`config.mk`:
```
export PLATFORM = asap7
export DESIGN_NAME = log2_normalizer
export DESIGN_NICKNAME = d
export VERILOG_FILES = /design/src/rtl/log_pkg.sv /design/src/rtl/log2_normalizer.sv
export SDC_FILE = /design/constraint.sdc
export NUM_CORES = 1
export LEC_CHECK = 0
export ABC_CLOCK_PERIOD_IN_PS = 496
export BUFFER_PORTS_ARGS = -buffer_cell BUFx2_ASAP7_75t_R
export CORE_MARGIN = 1.2
export CORE_UTILIZATION = 34
export CORNER = WC
export CTS_CLUSTER_SIZE = 12
export DETAILED_ROUTE_END_ITERATION = 16
export GPL_TIMING_DRIVEN = 0
export SLEW_MARGIN = 0
export SYNTH_ARGS = -nofsm -noshare
export SYNTH_HDL_FRONTEND = slang
export SYNTH_SLANG_ARGS = --single-unit
```
`constraint.sdc`:
```
# times in ps, capacitances in fF
create_clock -name Clk -period 496 [get_ports Clk]
set_input_delay 74.4 -clock Clk [delete_from_list [all_inputs] [get_ports Clk]]
set_output_delay 74.4 -clock Clk [all_outputs]
set_load 1 [all_outputs]
```
`src/rtl/log_pkg.sv`:
```
// Shared definitions for the log2 input normalizer and the downstream Log10/log2 stage.
package log_pkg;

  typedef enum logic [1:0] {
    IDLE  = 2'd0,
    SHIFT = 2'd1,
    DONE  = 2'd2
  } state_e;

  localparam int LOG_WI = 8;
  localparam int LOG_WF = 32;
  localparam int LOG_WM = 32;

  // Smallest two's-complement width that holds every exponent in -wf..wi-2.
  function automatic int log_min_ew(input int wi, input int wf);
    int res;
    res = 32;
    for (int b = 31; b >= 1; b--) begin
      if ((-(1 << (b - 1)) <= -wf) && (((1 << (b - 1)) - 1) >= (wi - 2))) res = b;
    end
    return res;
  endfunction

endpackage

```
`src/rtl/log2_normalizer.sv`:
```
// Sequential normalizer: shifts a positive WI.WF operand left one bit per cycle
// until its leading one reaches the top magnitude bit, yielding Mant in [1,2) and Exp.
module log2_normalizer
  import log_pkg::*;
#(
  parameter int WI = LOG_WI,
  parameter int WF = LOG_WF,
  parameter int WM = LOG_WM,
  parameter int EW = 7
) (
  input  logic          Clk,
  input  logic          Rst,
  input  logic [WI+WF-1:0] NumIn,
  input  logic          InValid,
  output logic          InReady,
  output logic          OutValid,
  input  logic          OutReady,
  output logic [WM:0]   Mant,
  output logic [EW-1:0] Exp,
  output logic          Zero,
  output logic          Negflow,
  output state_e        dbg_state
);

  localparam int N  = WI + WF;
  localparam int RW = N - 1;
  localparam logic [EW-1:0] EXP_INIT = EW'(WI - 2);
  localparam logic [EW-1:0] EXP_ONE  = EW'(1);

  if (EW < log_min_ew(WI, WF)) begin : g_ew_check
    $error("EW too narrow for exponent range -WF..WI-2");
  end

  // Handshake: input accepted on an edge where InValid && InReady; result
  // consumed on an edge where OutValid && OutReady. No same-cycle bypass.
  state_e          state_q, state_d;
  logic [RW-1:0]   work_q, work_d;
  logic [EW-1:0]   exp_q, exp_d;
  logic            zero_q, zero_d;
  logic            neg_q, neg_d;
  logic            in_ready_q, in_ready_d;
  logic            out_valid_q, out_valid_d;

  always_comb begin
    state_d     = state_q;
    work_d      = work_q;
    exp_d       = exp_q;
    zero_d      = zero_q;
    neg_d       = neg_q;
    in_ready_d  = in_ready_q;
    out_valid_d = out_valid_q;
    case (state_q)
      IDLE: begin
        if (InValid && in_ready_q) begin
          in_ready_d = 1'b0;
          if (NumIn[N-1] || (NumIn == '0)) begin
            // Non-positive operand: flag it and skip normalization entirely.
            work_d      = '0;
            exp_d       = '0;
            neg_d       = 1'b1;
            zero_d      = ~NumIn[N-1];
            state_d     = DONE;
            out_valid_d = 1'b1;
          end else begin
            work_d  = NumIn[N-2:0];
            exp_d   = EXP_INIT;
            neg_d   = 1'b0;
            zero_d  = 1'b0;
            state_d = SHIFT;
          end
        end
      end
      SHIFT: begin
        if (work_q[RW-1]) begin
          state_d     = DONE;
          out_valid_d = 1'b1;
        end else begin
          work_d = {work_q[RW-2:0], 1'b0};
          exp_d  = exp_q - EXP_ONE;
        end
      end
      DONE: begin
        if (OutReady) begin
          state_d     = IDLE;
          out_valid_d = 1'b0;
          in_ready_d  = 1'b1;
        end
      end
      default: begin
        state_d     = IDLE;
        out_valid_d = 1'b0;
        in_ready_d  = 1'b1;
      end
    endcase
  end

  always_ff @(posedge Clk or negedge Rst) begin
    if (!Rst) begin
      state_q     <= IDLE;
      work_q      <= '0;
      exp_q       <= '0;
      zero_q      <= 1'b0;
      neg_q       <= 1'b0;
      in_ready_q  <= 1'b1;
      out_valid_q <= 1'b0;
    end else begin
      state_q     <= state_d;
      work_q      <= work_d;
      exp_q       <= exp_d;
      zero_q      <= zero_d;
      neg_q       <= neg_d;
      in_ready_q  <= in_ready_d;
      out_valid_q <= out_valid_d;
    end
  end

  // Mantissa is the top WM+1 bits of the working register; excess low bits truncate.
  if (WM <= RW - 1) begin : g_mant_trunc
    assign Mant = work_q[RW-1 -: WM+1];
    if (WM < RW - 1) begin : g_low
      logic unused_low_bits;
      assign unused_low_bits = ^work_q[RW-2-WM:0];
    end
  end else begin : g_mant_pad
    assign Mant = {work_q, {(WM + 1 - RW){1'b0}}};
  end

  assign InReady   = in_ready_q;
  assign OutValid  = out_valid_q;
  assign Exp       = exp_q;
  assign Zero      = zero_q;
  assign Negflow   = neg_q;
  assign dbg_state = state_q;

endmodule

```
Word level (Yosys, flattened, before mapping)
Cells that the tools add are included.
W data, S select, Z words.
{"block": "word_totals", "mem_count": 0, "reg_bits": 52, "rom_bits": 0, "latchBits": 0, "ramBits": 0, "elab_cells": 52}
{"block": "op_classes", "n_shift": 0, "reduce_logical": 11, "addsub": 1, "div": 0, "n_lt_le_gt_ge": 0, "mul": 0, "bitwise": 2, "mux": 23, "eq_ne": 7}
{"operator": "$mux W39", "n": 3}
{"operator": "$pmux W39 S2", "n": 1}
{"operator": "$logic_not A40 Y1", "n": 1}
{"operator": "$mux W7", "n": 2}
{"operator": "$pmux W7 S2", "n": 1}
{"operator": "$ne A2 B2 Y1 const B", "n": 5}
{"operator": "$reduce_and A3 Y1", "n": 3}
{"operator": "$mux W1", "n": 8}
{"operator": "$mux W2", "n": 4}
{"operator": "$sub A7 B1 Y7 const B", "n": 1}
{"operator": "$pmux W1 S3", "n": 2}
{"operator": "$pmux W2 S3", "n": 1}
{"operator": "$reduce_and A2 Y1", "n": 2}
{"operator": "$reduce_and A4 Y1", "n": 1}
{"operator": "$mux W3", "n": 1}
{"operator": "$eq A2 B1 Y1 const B", "n": 1}
{"operator": "$eq A2 B2 Y1 const B", "n": 1}
{"operator": "$logic_not A2 Y1", "n": 1}
{"operator": "$not A1 Y1", "n": 2}
{"operator": "$reduce_bool A2 Y1", "n": 1}
{"operator": "$logic_and A1 B1 Y1", "n": 1}
{"operator": "$logic_or A1 B1 Y1", "n": 1}

Logic depth before layout (Yosys ltp)
Gate-level depths: netlist of the first run.
{"block": "depth", "ltp_word": 5, "mapped_depth": 7}

Worst setup path before layout of the first run
No wires, ideal clock.
{"block": "synth_timing", "path_kind": "reg2reg", "start": "register state_q[0], in the netlist dbg_state[0]", "end": "register work_q[24]", "setup_ps": 35.8, "path_slack_ps": 115.1, "n_path_buf": 2, "path_stages_with_launch": 8, "t_arrival_ps": 345.2, "path_cell_list": "DFFASRHQNx1 BUFx6f NAND2x1 OR3x2 NAND2x2 BUFx3 AND3x1 AO221x1"}
{"block": "synth_via", "elab_chain_cells": 3}
{"element": "from (decl)", "line_no": "log2_normalizer.sv:36", "rtl": "state_e state_q, state_d;"}
{"element": "from (signal assigned)", "line_no": "log2_normalizer.sv:107", "rtl": "state_q <= state_d;"}
{"element": "$eq A2 B1 Y1 / $logic_not A2 Y1 (equally long branches)", "line_no": "log2_normalizer.sv:52", "rtl": "case (state_q)"}
{"element": "$ne A2 B2 Y1 (no line) / $reduce_bool A2 Y1 (equally long branches)"}
{"element": "$reduce_and A3 Y1 (no line)"}
{"element": "to (signal assigned)", "line_no": "log2_normalizer.sv:108", "rtl": "work_q <= work_d;"}
{"element": "to (decl)", "line_no": "log2_normalizer.sv:37", "rtl": "logic [RW-1:0] work_q, work_d;"}
Parallel ways exist; a longest one is shown, timed or not.
A chain may end at the register's enable or synchronous reset.

Worst setup path after layout of the first run
{"block": "layout_timing", "start": "register state_q[0], in the netlist dbg_state[0]", "end": "register work_q[29]"}
Same word-level chain as after synthesis.

==> summary.md, run 1 <==
| Metric | Value |
|---|---|
| Status | `finished, final reports clean` |
| Worst-path clk slew | `42 ps` |
| Worst hold path type | `primary input to async pin` |
| Max VDD drop | `2.91 mV` |
| Gr usage total | `6.63%` |
| Most frequent cells after synthesis | `54 x INVx1, 52 x DFFASRHQNx1, 44 x BUFx2` |
| Non-Filler Instances | `530` |
| M3 wire length | `454 µm` |
| Slew @ Worst Pin | `119 ps` |
| Clock power share | `11.3%` |
| DR WL/cell | `1.93 µm` |
| Headroom to the max-slew limit | `62.9%` |
| Final min period | `421 ps` |
| 1st-pass router iterations | `4` |
| Post-Synthesis Cell Area | `41.8 µm²` |
| Yosys top cell area share | `47.1%` |
| Sw Ratio | `36.1%` |
| Register area share after synthesis | `47.1%` |
| Cts repair resizes | `0` |
| N_diodes | `0` |
| WL M4 | `118 µm` |
| Crit path capture type | `register` |
| Fin util | `45.5%` |
| CTS H-tree lvls | `2` |
| Antenna-violating nets left | `0` |
| Clk buf depth | `2` |
| Row count | `40` |
| Comb power frac | `54.3%` |
| Final setup violation count | `0` |
| Syn avg cell area | `0.139 µm²` |
| Area growth from synthesis to layout | `29.3%` |
| Final Hold Fails | `0` |
| DRC violations left | `0` |
| Total Die Area | `182 µm²` |
| CTS tree | `done` |
| P_sw | `0.000165 W` |
| Crit Path Category | `register to register` |
| Final clock skew | `6.17 ps` |
| Synth unique cells | `30` |
| Area post-placement | `53.2 µm²` |
| Worst setup SP type | `register` |
| Residual overflow from global routing | `0` |
| DR iter-0 viols | `171` |
| Post-route cell area | `54.1 µm²` |
| Die width | `13.5 µm` |
| DR top layer | `M5` |
| Gate Count Post-Synth | `301` |
| Max-cap violations | `0` |
| Count leader, synth | `INVx1` |
| Ranking of synthesized cells by area | `DFFASRHQNx1 47%, AO221x1 12%, AND3x1 8.2%` |
| Share of synthesized flip-flops with an asynchronous set or reset | `100%` |
| Core box area | `119 µm²` |
| Final nets | `494` |
| Vias | `3,465` |
| Clk Latency, worst-skew pair | `84 ps` |
| R2R cell count | `7` |
| Final wirelength | `1.02 mm` |
| Fillers | `666` |
| RSZ-0062 raised after global routing | `false` |
| First-pass GRT wire length | `1.54 mm` |
| Crit path required time | `553 ps` |
| Sequential share of power | `34.4%` |
| Worst EP arrival | `477 ps` |
| Fraction of layout cells with a size suffix above 1 | `38.9%` |
| Cell Int Power | `0.000291 W` |
| Largest net degree at the start of global routing | `31` |
| Vias/cell | `6.54` |
| Cell count after placement | `522` |
| Fmax | `2.38 GHz` |
| Initial Util | `35.2%` |
| Root Buffer | `BUFx4` |
| Critical-path cell list | `BUFx6f, NAND2x1, OR3x2, NAND2x2, BUFx3, AND3x1, AO221x1` |
| Detailed Place HPWL | `824 µm` |
| I/O Buffers | `89` |
| Vias in the first global route | `3,085` |
| Routed length on M2 | `397 µm` |
| Post-synth top area cell | `DFFASRHQNx1` |
| CTS Buf Count | `5` |
| Power Density | `8430 nW/µm²` |
| Ports | `90` |
| Final setup TNS | `0 ps` |
| GP Congestion | `0.567` |
| Leakage power total | `534 nW` |
| Final Cycle Share | `84.8%` |
| Slowest stage cell, crit path | `DFFASRHQNx1` |
| Flops & latches, synth | `52` |
| Yosys warning total | `1` |
| # clock sinks | `52` |
| Die H | `13.5 µm` |
| Max-slew violations | `0` |
| Worst Path Max Fanout | `10` |
| Synth Flop Type | `DFFASRHQNx1` |
| Max incr delay on CP | `95 ps` |
## what timing repair did
action,CTS,global route
endpoints found under the hold margin,21,0
hold buffers,1,0
setup endpoints to repair,0,0
setup buffers,0,0
## metrics by stage
stage,setup WS [ps],hold slack (ps),total power [W]
6_report,75.5,13.6,0.000456
3_5_place_dp,67.4,87.8,0.000409
4_1_cts,76.1,16.0,0.000460
3_3_place_gp,66.3,86.3,0.000406
2_1_floorplan,115,31.6,0.000341
5_1_grt,63.7,13.7,0.000476
## logic make-up (layout without fill, tap and decap cells)
family | count (synthesis) | after routing | synth area share, %
compound gates | 66 | 66 | 20.3
xor+xnor | 1 | 1 | 0.383
buf+inv | 107 | 205 | 15.6
flops | 52 | 52 | 47.1
other cells | 1 | 52 | 0.105
simple gates | 74 | 74 | 16.4
## power groups by stage
stage / logic (W) / clock network (W) / registers, W
after floorplan: 0.000183 / 0 / 0.000158
after global placement: 0.000247 / 0 / 0.000160
after detailed placement: 0.000249 / 0 / 0.000160
after CTS: 0.000250 / 0.0000535 / 0.000157
after global routing: 0.000262 / 0.0000553 / 0.000159
final: 0.000248 / 0.0000516 / 0.000157
## cell type report
cell class              count  area [µm²]  share of cell area, %
flip-flops and latches     52        19.7                   36.4
multi-input cells         141        15.5                   28.7
repair buffers             91        6.90                   12.7
plain buffers              51        4.05                   7.49
inverters                  56        2.49                   4.61
well taps                  80        2.33                   4.31
tie cells                  52        2.27                   4.20
clock buffers               6       0.714                   1.32
clock inverters             1      0.0875                  0.162
## registers in the layout (all words and copies together) (netlist names)
register	cells
Negflow	1
Exp	7
InReady	1
OutValid	1
work_q	39
dbg_state	2
Zero	1
## layout by cell type, fill, tap and decap left out, drive strengths merged
cell type	count
BUF	148
NOR2	2
AO32	2
OR5	3
AO21	10
AND4	2
AO222	2
AND3	39
DFFASRHQN	52
OA21	9
NAND2	4
AO221	35
AND2	6
OAI21	4
XNOR2	1
AND5	2
OAI22	1
AOI22	1
AOI21	2
INV	57
TIEHI	52
OR4	9
OR3	7
## layer usage
metal | global-route usage (%) | up-vias
M1 | - | 1270
M4 | 2.52 | 46
M3 | 12.4 | 249
M7 | 0 | -
M2 | 15.3 | 1900
M5 | 2.50 | 0
M6 | 0 | 0
## worst max-delay path, delay by kind of cell, from the launching register on
family	cells	cell delay (ps)
AO/OA/AOI/OAI	1	31
buffers and inverters	2	84
flip-flops	1	95
AND/OR/NAND/NOR	4	179
## worst paths after layout
kind	from	endpoint	slack (ps)
max	dbg_state[0]$_DFFE_PN0P_	work_q[29]$_DFFE_PN0P_	75
min	Rst	Exp[4]$_DFFE_PN0P_	14
max reg2reg	dbg_state[0]$_DFFE_PN0P_	work_q[29]$_DFFE_PN0P_	75
min reg2reg	InReady$_DFFE_PN1P_	InReady$_DFFE_PN1P_	86
max in group asynchronous	Rst	work_q[12]$_DFFE_PN0P_	375
min in group Clk	OutReady	InReady$_DFFE_PN1P_	22
Power figures use the tool's default switching activity.
==> inputs of run 2 (changes only) <==
Settings changed: ABC_CLOCK_PERIOD_IN_PS 496 to 395.
Clock period 496 ps to 395 ps, I/O delays scaled along.
==> summary.md, run 2 (same netlist as run 1, synthesis figures left out) <==
| Metric | Value |
|---|---|
| Status | `finished, final reports clean` |
| Commonest non-fill, non-tap cell in the layout | `BUFx2` |
| Comb power frac | `55.4% (+1.1 points)` |
| Detailed Place HPWL | `824 µm (unchanged)` |
| DR iter-0 viols | `159 (-7.0%)` |
| Most frequent cells in the layout | `136 x BUFx2, 54 x INVx1, 52 x DFFASRHQNx1, 52 x TIEHIx1, 38 x AND3x1` |
| Max-slew violations | `0 (unchanged)` |
| Core box area | `119 µm² (unchanged)` |
| Final setup TNS | `0 ps (unchanged)` |
| Biggest register | `work_q` |
| R2R cell count | `7 (unchanged)` |
| Final clock skew | `6.82 ps (+0.649 ps)` |
| RSZ-0062 raised after global routing | `true` |
| Vias | `3,480 (+0.43%)` |
| Fraction of layout cells with a size suffix above 1 | `40.4% (+1.5 points)` |
| Headroom to the max-slew limit | `62.3% (-0.56 points)` |
| Clk buf depth | `2 (unchanged)` |
| R2R setup slack | `5 ps (-71 ps)` |
| Crit path capture type | `register` |
| N_diodes | `0 (unchanged)` |
| Max VDD drop | `3.82 mV (+31%)` |
| Final Hold Fails | `0 (unchanged)` |
| Power Density | `10,700 nW/µm² (+27%)` |
| Post-route cell area | `55.0 µm² (+1.7%)` |
| First-pass GRT wire length | `1.55 mm (+0.39%)` |
| Vias in the first global route | `3,101 (+0.52%)` |
| WL M4 | `107 µm (-9.3%)` |
| Fin util | `46.2% (+0.76 points)` |
| Largest net degree at the start of global routing | `31 (unchanged)` |
| Worst EP arrival | `447 ps (-30 ps)` |
| Die width | `13.5 µm (unchanged)` |
| 1st-pass router iterations | `4 (unchanged)` |
| Worst-path clk slew | `44 ps (+2 ps)` |
| Worst Path Max Fanout | `10 (unchanged)` |
| Sw Ratio | `36.1% (-0.054 points)` |
| Clk Latency, worst-skew pair | `85 ps (about the same)` |
| I/O Buffers | `89 (unchanged)` |
| P_sw | `0.000212 W (+29%)` |
| Sequential share of power | `33.5% (-0.9 points)` |
| Slew @ Worst Pin | `121 ps (+1.78 ps)` |
| Root Buffer | `BUFx4` |
| Antenna-violating nets left | `0 (unchanged)` |
| M3 wire length | `467 µm (+2.9%)` |
| Gr usage total | `6.64% (+0.019 points)` |
| Worst hold path type | `primary input to register` |
| Worst setup SP type | `register` |
| Final wirelength | `1.04 mm (+1.6%)` |
| Total Die Area | `182 µm² (unchanged)` |
| DR WL/cell | `1.93 µm (about the same)` |
| RR Endpoint | `work_q[29]$_DFFE_PN0P_` |
| Row count | `40 (unchanged)` |
| Largest register FFs | `39 (unchanged)` |
| WHS | `6.65 ps (-6.98 ps)` |
| Final min period | `390 ps (-30.3 ps)` |
| # clock sinks | `52 (unchanged)` |
| Initial Util | `35.2% (unchanged)` |
| Clock power share | `11.1% (-0.2 points)` |
| Final nets | `502 (+1.6%)` |
| Residual overflow from global routing | `0 (unchanged)` |
| Crit Path Category | `register to register` |
| CTS H-tree lvls | `2 (unchanged)` |
| DRC violations left | `0 (unchanged)` |
| Vias/cell | `6.47 (-1.1%)` |
| Cell Int Power | `0.000376 W (+29%)` |
| Area growth from synthesis to layout | `31.5%` |
| Leakage power total | `557 nW (+4.3%)` |
| Total power | `0.000589 W (+29%)` |
| Critical hold path startpoint | `OutReady` |
| GP Congestion | `0.567 (unchanged)` |
| Die H | `13.5 µm (unchanged)` |
| Fillers | `658 (-1.2%)` |
| Hold path depth | `3` |
| Crit path required time | `452 ps (-101 ps)` |
| Area post-placement | `53.2 µm² (unchanged)` |
| Critical R2R Launch | `dbg_state[0]$_DFFE_PN0P_` |
| Worst hold path endpoint | `InReady$_DFFE_PN1P_` |
| CTS tree | `done` |
| Fmax | `2.56 GHz (+7.8%)` |
| Ports | `90 (unchanged)` |
| Max-cap violations | `0 (unchanged)` |
| Final Cycle Share | `98.8% (+14 points)` |
| CTS Buf Count | `5 (unchanged)` |
| Routed length on M2 | `409 µm (+3.0%)` |
| Final setup violation count | `0 (unchanged)` |
[run 2: cell count changes in the layout (fill, tap and decap cells not counted)]
cell	before	now
AND3x1	39	38
AND3x2	0	1
BUFx2	133	136
BUFx3	4	6
BUFx6f	4	7
NAND2x1	3	2
NAND2x2	1	2
[run 2: worst max path at each step]
| stage | start | end | slack [ps] | depth (start not counted) |
|---|---|---|---|---|
| 6_report | dbg_state[0]$_DFFE_PN0P_ | work_q[29]$_DFFE_PN0P_ | 5 | 7 |
| 5_1_grt | dbg_state[0]$_DFFE_PN0P_ | work_q[29]$_DFFE_PN0P_ | -4 | 7 |
| 2_1_floorplan | dbg_state[0]$_DFFE_PN0P_ | work_q[24]$_DFFE_PN0P_ | 14 | 7 |
| 3_5_place_dp | dbg_state[0]$_DFFE_PN0P_ | work_q[15]$_DFFE_PN0P_ | -19 | 7 |
| 3_3_place_gp | NumIn[33] | dbg_state[1]$_DFFE_PN0P_ | -20 | 6 |
| 4_1_cts | dbg_state[1]$_DFFE_PN0P_ | work_q[29]$_DFFE_PN0P_ | -4 | 7 |
[run 2: cell type report]
cell class | count | area, µm² | area share (%)
Buffer | 51 | 4.26 | 7.74
Clock buffer | 6 | 0.714 | 1.30
Clock inverter | 1 | 0.0875 | 0.159
Inverter | 56 | 2.49 | 4.53
Multi-Input combinational cell | 141 | 15.6 | 28.4
Sequential cell | 52 | 19.7 | 35.8
Tap cell | 80 | 2.33 | 4.24
Tie cell | 52 | 2.27 | 4.13
Timing Repair Buffer | 99 | 7.52 | 13.7
[run 2: power by group through the flow]
stage / Clock [W] / Combinational, W / Sequential, W
after floorplan: 0 / 0.000230 / 0.000198
after global placement: 0 / 0.000310 / 0.000200
after detailed placement: 0 / 0.000312 / 0.000201
after CTS: 0.0000671 / 0.000316 / 0.000197
after global routing: 0.0000694 / 0.000344 / 0.000199
final: 0.0000655 / 0.000326 / 0.000197
[run 2: worst max-delay path: stages (launching register included)]
cell and delay, ps:
DFFASRHQNx1 95, BUFx6f 36, NAND2x2 16, OR3x2 66, NAND2x2 38, BUFx6f 40, AND3x1 37, AO221x1 31
[run 2: timing repair]
| item | 4_1_cts | 5_1_grt |
|---|---|---|
| cloned | 0 | 1 |
| pin swaps | 2 | 5 |
| setup endpoints to repair | 32 | 37 |
| setup buffers | 2 | 4 |
| hold buffers | 1 | 1 |
| hold endpoints to repair | 22 | 4 |
| resized for setup | 1 | 11 |
[run 2: routing by layer]
| metal | GRT usage, % | vias to the layer above | share of wire, % |
|---|---|---|---|
| M7 | 0 | - | 0 |
| M6 | 0 | 0 | 0 |
| M2 | 15.4 | 1900 | 39 |
| M4 | 2.47 | 46 | 10 |
| M5 | 2.50 | 0 | 5.2 |
| M1 | - | 1286 | - |
| M3 | 12.4 | 248 | 45 |
[run 2: metrics by stage]
step / instances / worst slack (ps)
global route: 538 / -4.22
floorplan: 352 / 14.1
detailed placement: 522 / -19.5
CTS: 532 / -4.33
finish: 538 / 4.73
global placement: 521 / -19.6
